[config.mk]
export PLATFORM = ihp-sg13g2
export DESIGN_NAME = cmp_stream_monitor
export DESIGN_NICKNAME = d
export VERILOG_FILES = /design/src/rtl/cmp_stream_monitor.sv
export SDC_FILE = /design/constraint.sdc
export NUM_CORES = 1
export LEC_CHECK = 0
export ABC_AREA = 1
export BUFFER_PORTS_ARGS = -buffer_cell sg13g2_buf_2
export CAP_MARGIN = 20
export CORE_UTILIZATION = 50
export DETAILED_ROUTE_END_ITERATION = 6
export PLACE_DENSITY = 0.78
export SYNTH_ARGS = -nofsm -noshare
export SYNTH_HDL_FRONTEND = slang
export SYNTH_SLANG_ARGS = --single-unit
[constraint.sdc]
create_clock -name clk -period 1.1 [get_ports clk]
set_clock_uncertainty 0.1 [all_clocks]
set_input_delay 0.11 -clock clk [delete_from_list [all_inputs] [get_ports clk]]
set_output_delay 0.11 -clock clk [all_outputs]
set_load 0.005 [all_outputs]
[src/rtl/cmp_stream_monitor.sv]
// Monitors the Eq/Lt/Gt stream of a 2-bit comparator: outcome counters, illegal-code detection
// and a consecutive-Gt alarm FSM. Define CMP_MON_STICKY_ERR_EN to make code_err sticky.
module cmp_stream_monitor #(
    parameter int unsigned CNT_W     = 8,
    parameter int unsigned ALARM_LEN = 4
) (
    input  logic             clk,
    input  logic             rst_n,
    input  logic             in_valid,
    input  logic             eq_in,
    input  logic             lt_in,
    input  logic             gt_in,
    input  logic             clr,
    output logic [CNT_W-1:0] eq_cnt,
    output logic [CNT_W-1:0] lt_cnt,
    output logic [CNT_W-1:0] gt_cnt,
    output logic [CNT_W-1:0] err_cnt,
    output logic             code_err,
    output logic [CNT_W-1:0] streak,
    output logic             alarm
);

    typedef enum logic [1:0] {StIdle, StRun, StAlarm} state_e;

    localparam logic [CNT_W-1:0] AlarmLenW = CNT_W'(ALARM_LEN);

    state_e           state_q, state_d;
    logic [CNT_W-1:0] eq_q, eq_d, lt_q, lt_d, gt_q, gt_d, err_q, err_d;
    logic [CNT_W-1:0] streak_q, streak_d, streak_inc;
    logic             code_err_q, code_err_d;
    logic             legal;

    function automatic logic [CNT_W-1:0] sat_inc(input logic [CNT_W-1:0] v);
        return (&v) ? v : v + CNT_W'(1);
    endfunction

    assign legal      = (eq_in ^ lt_in ^ gt_in) & ~(eq_in & lt_in & gt_in);
    assign streak_inc = sat_inc(streak_q);

    always_comb begin
        state_d  = state_q;
        eq_d     = eq_q;
        lt_d     = lt_q;
        gt_d     = gt_q;
        err_d    = err_q;
        streak_d = streak_q;
`ifdef CMP_MON_STICKY_ERR_EN
        code_err_d = code_err_q;
`else
        code_err_d = 1'b0;
`endif
        if (clr) begin
            // clr wins over a coincident sample, which is dropped
            state_d    = StIdle;
            eq_d       = '0;
            lt_d       = '0;
            gt_d       = '0;
            err_d      = '0;
            streak_d   = '0;
            code_err_d = 1'b0;
        end else if (in_valid) begin
            if (!legal) begin
                err_d      = sat_inc(err_q);
                code_err_d = 1'b1;
                streak_d   = '0;
                state_d    = StIdle;
            end else if (eq_in) begin
                eq_d     = sat_inc(eq_q);
                streak_d = '0;
                state_d  = StIdle;
            end else if (lt_in) begin
                lt_d     = sat_inc(lt_q);
                streak_d = '0;
                state_d  = StIdle;
            end else begin
                gt_d     = sat_inc(gt_q);
                streak_d = streak_inc;
                unique case (state_q)
                    StIdle:  state_d = (ALARM_LEN == 1) ? StAlarm : StRun;
                    StRun:   state_d = (streak_inc == AlarmLenW) ? StAlarm : StRun;
                    StAlarm: state_d = StAlarm;
                    default: state_d = StIdle;
                endcase
            end
        end
    end

    always_ff @(posedge clk or negedge rst_n) begin
        if (!rst_n) begin
            state_q    <= StIdle;
            eq_q       <= '0;
            lt_q       <= '0;
            gt_q       <= '0;
            err_q      <= '0;
            streak_q   <= '0;
            code_err_q <= 1'b0;
        end else begin
            state_q    <= state_d;
            eq_q       <= eq_d;
            lt_q       <= lt_d;
            gt_q       <= gt_d;
            err_q      <= err_d;
            streak_q   <= streak_d;
            code_err_q <= code_err_d;
        end
    end

    assign eq_cnt   = eq_q;
    assign lt_cnt   = lt_q;
    assign gt_cnt   = gt_q;
    assign err_cnt  = err_q;
    assign streak   = streak_q;
    assign code_err = code_err_q;
    assign alarm    = (state_q == StAlarm);

endmodule
==> run_results.csv, run 1 <==
group,metric,value,unit
outcome,status,"finished, violations left",
outcome,failed_checks,"setup timing",
synth,ys_warn_count,1,
synth,synth_top_cell_area_share,53.0,%
placed_design,port_buffers,48,
worst_setup_path,cp-end-kind,"register",
cells_and_area,design_area,5590,um2
timing,relSlewSlack,90.9,%
die,die_w,124,um
clocking,cts.sinks,43,
min_path,hold_class,"in2reg",
clocking,htree_num_levels,3,
flow_run,drv_cap,0,
global_routing,grt_max_degree,9,
die,core-area,7720,um2
cells_and_area,antenna_cells,0,
cells_and_area,utilization,72.4,%
clocking,cts_buffers,9,
route,dr.pass1.iters,4,
die,die_h,124,um
global_routing,grt_pass1_vias,2263,
timing,drv_fanout,0,
synth,yosysSeqAreaShare,53.0,%
route,ant_nets,0,
timing,tightest_slew,0.229,ns
timing,hold_viol,0,
route,wl_per_cell,19.6,um
clocking,clock_latency,0.23,ns
timing,max_clock_freq,0.827,GHz
route,wl,8.62,mm
placed_design,place_area,5050,um2
global_routing,grt_overflow,0,
cells_and_area,syn2layout_area_growth,40.7,%
worst_setup_path,critPathMaxFanout,4,
route,vias,2261,
synth,avgSynthCellArea,14.6,um2
timing,setup-violations-final,21,
placed_design,dp_hpwl,6.28,mm
pwr,p_per_area,539,nW/um2
synth,yosysTopAreaCell,"dfrbpq_1",
cells_and_area,post_route_cells_drive_above_1_share,31.9,%
placed_design,place.gp.congestion,0.479,
timing,min_period,1.21,ns
global_routing,antenna_found_initial,0,
pwr,p_leak,163,nW
timing,slew_viol_final,0,
global_routing,track_usage,7.91,%
synth,synth.area.top_cells,"dfrbpq_1, nor2_1, o21ai_1",
cells_and_area,n_fill_cell,387,
route,vias_per_cell,5.15,
synth,netlist_area,3970,um2
worst_setup_path,cp.required,1.10,ns
die,rows,23,
cells_and_area,multi_input_area,1800,um2
timing,setup_ws,-0.109,ns
route,drcViolationCount,0,
worst_setup_path,cp-start-kind,"register",
synth,ys_types,22,
pwr,peakVddDrop,8.93,mV
timing,fin_crit_sh,110,%
clocking,cts_root_buffer,"buf_4",
clocking,cts_tree,"built",
synth,synth_ff_type,"dfrbpq_1",
die,tap_cells,0,
worst_setup_path,arrival,1.21,ns
cells_and_area,seq_area,2130,um2
global_routing,grt_pass1_wl,13.8,mm
clocking,path_clk_slew,0.05,ns
die,initial_core_util,51.4,%
die,ios,49,
cells_and_area,final_nets,441,
worst_setup_path,path_class,"reg2reg",
synth,synth_seq_cells,43,
synth,synthesis.nets,279,
clocking,clk_path_buf_depth,2,
die,die_area,15400,um2
timing,rsz0062_at_grt,"yes",
route,drt_iter0_drc,99,
synth,synth_cells,272,
==> routing by layer <==
metal / part of all wire [%] / global-route usage (%) / vias to the layer above / wire length [um]
Metal5: 0 / 0 / - / 0
Metal2: 59 / 22.3 / 973 / 5080
Metal3: 38 / 10.7 / 45 / 3290
Metal4: 2.9 / 0.244 / 0 / 249
Metal1: - / - / 1243 / -
==> worst max-delay path, cell delays in order, from the launching register on <==
cell and delay [ns]:
dfrbpq_2 0.19, nand3_1 0.12, nor2_2 0.09, nand2_2 0.06
nor2_2 0.07, nand2_2 0.05, o21ai_1 0.11, buf_1 0.11
nand2_2 0.06, inv_4 0.04, nand2_2 0.04, o21ai_1 0.04
==> registers in the layout (all words and copies together), names as in the netlist <==
register / flops
gt_cnt: 8
err_cnt: 8
state_q: 2
lt_cnt: 8
code_err: 1
streak: 8
eq_cnt: 8
==> where the power goes <==
group / switching (W) / total [W] / internal [W]
Clock: 0.000387 / 0.000723 / 0.000335
Sequential: 0.00000517 / 0.00213 / 0.00213
Combinational: 0.0000982 / 0.000159 / 0.0000603
Total: 0.000491 / 0.00301 / 0.00252
==> worst paths after layout <==
kind                       cells past startpoint                   start  slack, ns                     end
hold reg to reg                                2  err_cnt[5]$_DFFE_PN0P_       0.20  err_cnt[5]$_DFFE_PN0P_
setup / recovery                              11   lt_cnt[1]$_DFFE_PN0P_      -0.11   lt_cnt[5]$_DFFE_PN0P_
min in group asynchronous                      2                   rst_n       0.37   eq_cnt[7]$_DFFE_PN0P_
setup reg to reg                              11   lt_cnt[1]$_DFFE_PN0P_      -0.11   lt_cnt[5]$_DFFE_PN0P_
hold / removal                                 4                     clr       0.02  state_q[0]$_DFFE_PN0P_
max in group asynchronous                      4                   rst_n       0.16   streak[6]$_DFFE_PN0P_
==> synth_stat cells, types with 4 or more instances <==
cell type and n:
nor3_1 16, dfrbpq_1 43, a21oi_1 20, nor2_1 39, nand2b_1 4, o21ai_1 28, nand2_1 34, nand2_2 7
inv_1 38, nand3_1 9, nor2b_1 12
==> final cells by class <==
| cell class | instances | share of cell area [%] |
|---|---|---|
| clock buffers | 11 | 2.60 |
| clock inverters | 5 | 0.487 |
| inverters | 40 | 4.32 |
| multi-input cells | 186 | 32.1 |
| flip-flops and latches | 43 | 38.1 |
| repair buffers | 154 | 22.4 |
==> cell usage in the layout (no fill, tap or decap), drive strengths merged <==
master,n
inv,45
nand2,41
o21ai,28
nand2b,4
nand3,9
dfrbpq,43
buf,164
xnor2,2
dlygate4sd3,1
nor4,2
nand3b,1
nor2b,12
nand4,2
a22oi,1
xor2,1
a21oi,20
nor3,19
and2,3
nor2,41
==> stage by stage <==
step	hold slack, ns	total power (W)	setup TNS, ns	std cells	worst slack (ns)
final	0.0167	0.00301	-1.10	439	-0.109
after global routing	0.00374	0.00310	-4.49	439	-0.217
after CTS	0.00245	0.00300	-1.10	436	-0.129
after detailed placement	0.191	0.00230	-2.51	397	-0.137
after global placement	0.191	0.00229	-1.36	397	-0.103
after floorplan	0.107	0.00222	-0.901	272	-0.135
==> what timing repair did <==
item	CTS	global route
pin swaps	12	10
endpoints found under the hold margin	0	2
endpoints found under the setup margin	24	41
hold buffers	0	1
resized for setup	26	19
setup buffers	26	7
==> cells by family (layout without fill, tap and decap cells) <==
kind of cell    count (synthesis)  after routing  synth area share [%]
flops                          43             43                  53.0
xor+xnor                        3              3                  1.10
buf+inv                        43            210                  6.12
simple gates                  134            134                  28.5
compound gates                 49             49                  11.2
No activity file was read; power rests on OpenSTA's default activity.
==> run 2, diff against run 1 <==
--- a/config.mk
+++ b/config.mk
@@ -5,12 +5,11 @@
 export SDC_FILE = /design/constraint.sdc
 export NUM_CORES = 1
 export LEC_CHECK = 0
-export ABC_AREA = 1
 export BUFFER_PORTS_ARGS = -buffer_cell sg13g2_buf_2
 export CAP_MARGIN = 20
 export CORE_UTILIZATION = 50
 export DETAILED_ROUTE_END_ITERATION = 6
-export PLACE_DENSITY = 0.78
+export PLACE_DENSITY = 0.77
 export SYNTH_ARGS = -nofsm -noshare
 export SYNTH_HDL_FRONTEND = slang
 export SYNTH_SLANG_ARGS = --single-unit
==> run_results.csv, run 2 <==
group,metric,value,unit
timing,tightest_slew,0.235,ns
worst_setup_path,cp-start-kind,"register",
timing,setup-violations-final,1,
timing,rsz0062_at_grt,"yes",
route,vias,2351,
worst_setup_path,cp_slowest_cell,"nor4_2",
timing,fin_setup_tns,-0.00840,ns
synth,synth_seq_cells,43,
global_routing,antenna_found_initial,0,
cells_and_area,final_cell_mix,"buf_2, buf_1, dfrbpq_1",
synth,synth_commonest_cells,"dfrbpq_1, a21oi_1, o21ai_1",
global_routing,grt_max_degree,9,
clocking,cts.sinks,43,
worst_setup_path,worst_path_largest_cell_delay,0.21,ns
route,ant_nets,0,
cells_and_area,layoutNonFillerInstCount,386,
clocking,path_clk_slew,0.05,ns
timing,relSlewSlack,90.6,%
synth,synth_cells,273,
die,initial_core_util,51.2,%
clocking,cts_root_buffer,"buf_4",
route,dr.pass1.iters,4,
die,tap_cells,0,
synth,ys_warn_count,1,
flow_run,drv_cap,0,
synth,synth.area.top_cells,"dfrbpq_1, a21oi_1, o21ai_1",
placed_design,place.gp.congestion,0.497,
worst_setup_path,cp.required,1.10,ns
timing,setup_ws,-0.00840,ns
outcome,status,"finished, violations left",
pwr,peakVddDrop,7.86,mV
global_routing,grt_pass1_vias,2330,
route,wl_metal4,264,um
min_path,hp-start,"clr",
die,die_w,128,um
synth,synthesis.nets,280,
cells_and_area,syn2layout_area_growth,24.1,%
worst_setup_path,critPathMaxFanout,3,
placed_design,dp_hpwl,6.67,mm
clocking,cts_tree,"built",
worst_setup_path,cp_cell_sequence,"nand3_1 -> nor4_2 -> buf_2 -> nand4_1 -> a21oi_1",
worst_setup_path,path_delay_family,"simple AND/OR/NAND/NOR gates",
min_path,hold_class,"in2reg",
worst_setup_path,crit_buf_inv,1,
die,ios,49,
worst_setup_path,path_class,"reg2reg",
synth,yosysSeqAreaShare,49.2,%
die,die_area,16300,um2
synth,synth_most_common_cell,"dfrbpq_1",
synth,avgSynthCellArea,15.7,um2
timing,min_period,1.11,ns
clocking,clock_latency,0.23,ns
synth,ys_types,30,
global_routing,track_usage,7.49,%
timing,max_clock_freq,0.902,GHz
cells_and_area,utilization,63.5,%
clocking,hold_buffers,0,
worst_setup_path,arrival,1.10,ns
synth,synth_top_cell_area_share,49.2,%
worst_setup_path,critPathLaunch,"eq_cnt[1]$_DFFE_PN0P_",
placed_design,placedCellCount,368,
worst_setup_path,timing.rr.start,"eq_cnt[1]$_DFFE_PN0P_",
clocking,htree_num_levels,3,
timing,hold_viol,0,
route,drcViolationCount,0,
synth,yosysTopAreaCell,"dfrbpq_1",
synth,netlist_area,4280,um2
outcome,failed_checks,"setup timing",
cells_and_area,n_fill_cell,448,
pwr,p_sw,0.000449,W
pwr,intPower,0.00250,W
timing,slew_viol_final,0,
route,wl_metal2,4.63,mm
pwr,combPwrFrac,5.2,%
die,core-area,8360,um2
global_routing,grt_pass1_wl,13.9,mm
clocking,cts_buffers,9,
cells_and_area,antenna_cells,0,
cells_and_area,post_route_cells_drive_above_1_share,22.8,%
timing,fin_crit_sh,101,%
cells_and_area,final_common_cell,"buf_2",
route,wl_metal3,3.68,mm
route,drt_iter0_drc,151,
pwr,seq_power_share,72.3,%
global_routing,grt_overflow,0,
clocking,clk_path_buf_depth,2,
timing,holdWs,0.0576,ns
worst_setup_path,cp-end-kind,"register",
pwr,p_per_area,555,nW/um2
pwr,p_sw_share,15.2,%
pwr,p_leak,213,nW
route,vias_per_cell,6.09,
route,wl_per_cell,22.2,um
timing,drv_fanout,0,
cells_and_area,final_nets,390,
pwr,clkPwrFrac,22.5,%
route,wl,8.58,mm
placed_design,port_buffers,48,
die,rows,24,
die,die_h,128,um
synth,synth_ff_type,"dfrbpq_1",
run 2: changes by cell type after synthesis, moves of 10 or more:
cell and change:
and4_1 +10, inv_1 -16, a21oi_1 +10, nand4_1 +12, nor2_1 -18, nand2_1 -18
run 2: repair_timing:
action | CTS | global route
endpoints found under the setup margin | 3 | 21
resized for setup | 1 | 9
cloned | 0 | 0
pin swaps | 0 | 10
setup buffers | 0 | 4
run 2: cells by family (layout without fill, tap and decap cells):
family | count (synthesis) | after routing | share of synthesized area (%)
AO/OA/AOI/OAI | 59 | 59 | 12.9
XOR/XNOR | 1 | 1 | 0.339
buffers and inverters | 29 | 142 | 4.11
flip-flops | 43 | 43 | 49.2
multiplexers | 5 | 5 | 2.16
AND/OR/NAND/NOR | 136 | 136 | 31.2
run 2: final timing paths:
kind	endpoint	slack (ns)	cells after the start
setup / recovery	eq_cnt[7]$_DFFE_PN0P_	-0.008	5
hold / removal	err_cnt[7]$_DFFE_PN0P_	0.06	3
setup reg to reg	eq_cnt[7]$_DFFE_PN0P_	-0.008	5
hold reg to reg	state_q[1]$_DFFE_PN0P_	0.22	1
max in group asynchronous	gt_cnt[6]$_DFFE_PN0P_	0.59	3
min in group asynchronous	err_cnt[3]$_DFFE_PN0P_	0.09	2
run 2: layout make-up:
| class | instances | area (um2) | share of cell area, % |
|---|---|---|---|
| multi-input cells | 201 | 2020 | 38.1 |
| repair buffers | 106 | 896 | 16.9 |
| flip-flops and latches | 43 | 2120 | 39.8 |
| clock inverters | 5 | 27.2 | 0.512 |
| inverters | 22 | 120 | 2.25 |
| clock buffers | 9 | 131 | 2.46 |
run 2: tightest hold or removal path: cells and delay by family:
family                 cells  cell delay [ns]
buffers and inverters      2             0.20
AOI/OAI and AO/OA          1             0.04
run 2: power groups by stage:
stage	clock network [W]	logic [W]	registers, W
after floorplan	0	0.0000619	0.00216
after global placement	0	0.000147	0.00216
after detailed placement	0	0.000151	0.00216
after CTS	0.000683	0.000152	0.00213
after global routing	0.000742	0.000169	0.00213
final	0.000663	0.000152	0.00213
run 2: metal layers:
metal	up-vias	track usage (%)	part of all wire, %
Metal5	-	0	0
Metal4	0	0	3.1
Metal3	51	11.1	43
Metal2	1061	19.9	54
Metal1	1239	-	-
run 2: metrics by stage:
stage / area [um2] / setup slack [ns] / total power, W
global route: 5310 / -0.0725 / 0.00304
global placement: 5080 / 0.0118 / 0.00230
CTS: 5250 / 0.00939 / 0.00297
floorplan: 4280 / 0.0536 / 0.00222
finish: 5310 / -0.00840 / 0.00295
detailed placement: 5080 / -0.0195 / 0.00231
==> run 3, diff against run 2 <==
--- a/config.mk
+++ b/config.mk
@@ -10,6 +10,7 @@
 export CORE_UTILIZATION = 50
 export DETAILED_ROUTE_END_ITERATION = 6
 export PLACE_DENSITY = 0.77
+export REMOVE_ABC_BUFFERS = 1
 export SYNTH_ARGS = -nofsm -noshare
 export SYNTH_HDL_FRONTEND = slang
 export SYNTH_SLANG_ARGS = --single-unit
==> run_results.csv, run 3 (synthesis gave the netlist of run 2 again) <==
group,metric,value,unit
outcome,status,"completed",
placed_design,dp_hpwl,6.62,mm
cells_and_area,syn2layout_area_growth,24.3,%
global_routing,grt_max_degree,9,
worst_setup_path,worst_path_largest_cell_delay,0.19,ns
clocking,cts_root_buffer,"buf_4",
cells_and_area,post_route_cells_drive_above_1_share,19.4,%
pwr,peakVddDrop,5.78,mV
cells_and_area,antenna_cells,0,
route,wl_metal2,4.62,mm
die,ios,49,
worst_setup_path,cp_slowest_cell,"dfrbpq_1",
worst_setup_path,crit_buf_inv,1,
die,core-area,8360,um2
cells_and_area,final_common_cell,"buf_2",
worst_setup_path,critPathMaxFanout,4,
timing,slew_viol_final,0,
timing,rsz0062_at_grt,"yes",
placed_design,place.gp.congestion,0.475,
timing,setup-violations-final,0,
route,wl_per_cell,21.9,um
worst_setup_path,path_delay_family,"simple AND/OR/NAND/NOR gates",
cells_and_area,final_cell_mix,"buf_2, buf_1, dfrbpq_1",
die,die_area,16300,um2
die,rows,24,
route,wl_metal4,286,um
min_path,holdPathStages,4,
route,drcViolationCount,0,
cells_and_area,n_fill_cell,443,
route,dr.pass1.iters,4,
cells_and_area,layoutNonFillerInstCount,391,
global_routing,antenna_found_initial,0,
timing,min_period,1.07,ns
worst_setup_path,path_class,"reg2reg",
timing,max_clock_freq,0.937,GHz
global_routing,grt_pass1_wl,13.8,mm
cells_and_area,final_nets,395,
timing,fin_crit_sh,97.1,%
route,drt_iter0_drc,154,
timing,tightest_slew,0.316,ns
cells_and_area,utilization,63.6,%
timing,hold_viol,0,
route,vias_per_cell,6.03,
clocking,path_clk_slew,0.05,ns
clocking,cts.sinks,43,
min_path,hold_class,"in2reg",
timing,fin_setup_tns,0,ns
worst_setup_path,crit_cells,5,
clocking,cts_buffers,9,
worst_setup_path,cp_common_cell,"nand3_1",
placed_design,port_buffers,48,
pwr,p_per_area,555,nW/um2
worst_setup_path,cp.required,1.09,ns
route,wl_metal3,3.65,mm
placed_design,placedCellCount,368,
die,die_w,128,um
timing,relSlewSlack,87.4,%
timing,holdWs,0.0589,ns
worst_setup_path,cp-start-kind,"register",
die,die_h,128,um
die,tap_cells,0,
worst_setup_path,cp_cell_sequence,"nand3_1 -> nor4_2 -> buf_2 -> nand3_1 -> a221oi_1",
global_routing,track_usage,7.49,%
worst_setup_path,arrival,1.06,ns
clocking,cts_tree,"built",
global_routing,grt_overflow,0,
pwr,power.total,0.00295,W
timing,drv_fanout,0,
pwr,p_leak,214,nW
route,vias,2356,
clocking,clock_latency,0.23,ns
clocking,htree_num_levels,3,
die,initial_core_util,51.2,%
route,ant_nets,0,
worst_setup_path,cp-end-kind,"register",
global_routing,grt_pass1_vias,2363,
flow_run,drv_cap,0,
clocking,clk_path_buf_depth,2,
route,wl,8.56,mm
worst_setup_path,r2r_cells,5,
==> run 3: cell types whose count changed in the layout (fill, tap and decap cells not counted), moves of 2 or more <==
cell,delta
buf_1,+11
buf_4,-2
dfrbpq_2,-5
buf_2,-5
dfrbpq_1,+5
==> run 3: through the flow <==
| step | worst slack (ns) | cell area, um2 |
|---|---|---|
| 2_1_floorplan | 0.0536 | 4220 |
| 3_3_place_gp | 0.000842 | 5080 |
| 3_5_place_dp | -0.0253 | 5080 |
| 4_1_cts | 0.0201 | 5240 |
| 5_1_grt | -0.0571 | 5320 |
| 6_report | 0.0322 | 5320 |
==> run 3: final cells by class <==
type	instances	area (um2)	share of cell area, %
flip-flops and latches	43	2110	39.6
multi-input cells	201	2010	37.8
repair buffers	111	925	17.4
clock buffers	9	131	2.46
inverters	22	120	2.25
clock inverters	5	27.2	0.512
==> run 3: final timing paths <==
path	startpoint	endpoint	slack [ns]
worst max-delay path	eq_cnt[1]$_DFFE_PN0P_	eq_cnt[6]$_DFFE_PN0P_	0.03
worst max register to register	eq_cnt[1]$_DFFE_PN0P_	eq_cnt[6]$_DFFE_PN0P_	0.03
max in group asynchronous	rst_n	eq_cnt[6]$_DFFE_PN0P_	0.59
min in group asynchronous	rst_n	err_cnt[1]$_DFFE_PN0P_	0.09
worst min-delay path	eq_in	lt_cnt[0]$_DFFE_PN0P_	0.06
worst min register to register	state_q[1]$_DFFE_PN0P_	state_q[1]$_DFFE_PN0P_	0.22
==> run 3: report_power, final <==
group / internal (W) / total [W] / switching (W)
registers: 0.00212 / 0.00213 / 0.00000566
logic: 0.0000553 / 0.000147 / 0.0000920
clock network: 0.000314 / 0.000674 / 0.000360
total: 0.00249 / 0.00295 / 0.000457
==> run 3: repair_timing <==
action                     CTS  global route
setup endpoints to repair    0            12
setup buffers                0             9
hold endpoints to repair     0             0
gates resized for setup      0             3
hold buffers                 0             0
==> run 3: routing by layer <==
| layer | vias to the layer above | global-route usage [%] | share of wire (%) |
|---|---|---|---|
| Metal3 | 72 | 11.1 | 43 |
| Metal2 | 1041 | 20.0 | 54 |
| Metal1 | 1243 | - | - |
| Metal5 | - | 0 | 0 |
| Metal4 | 0 | 0 | 3.3 |
==> run 3: worst reg2reg max path: cells and delay by family (launching register included) <==
kind	cells	stage delay [ns]
buf+inv	1	0.13
simple gates	3	0.36
flops	1	0.19
compound gates	1	0.15
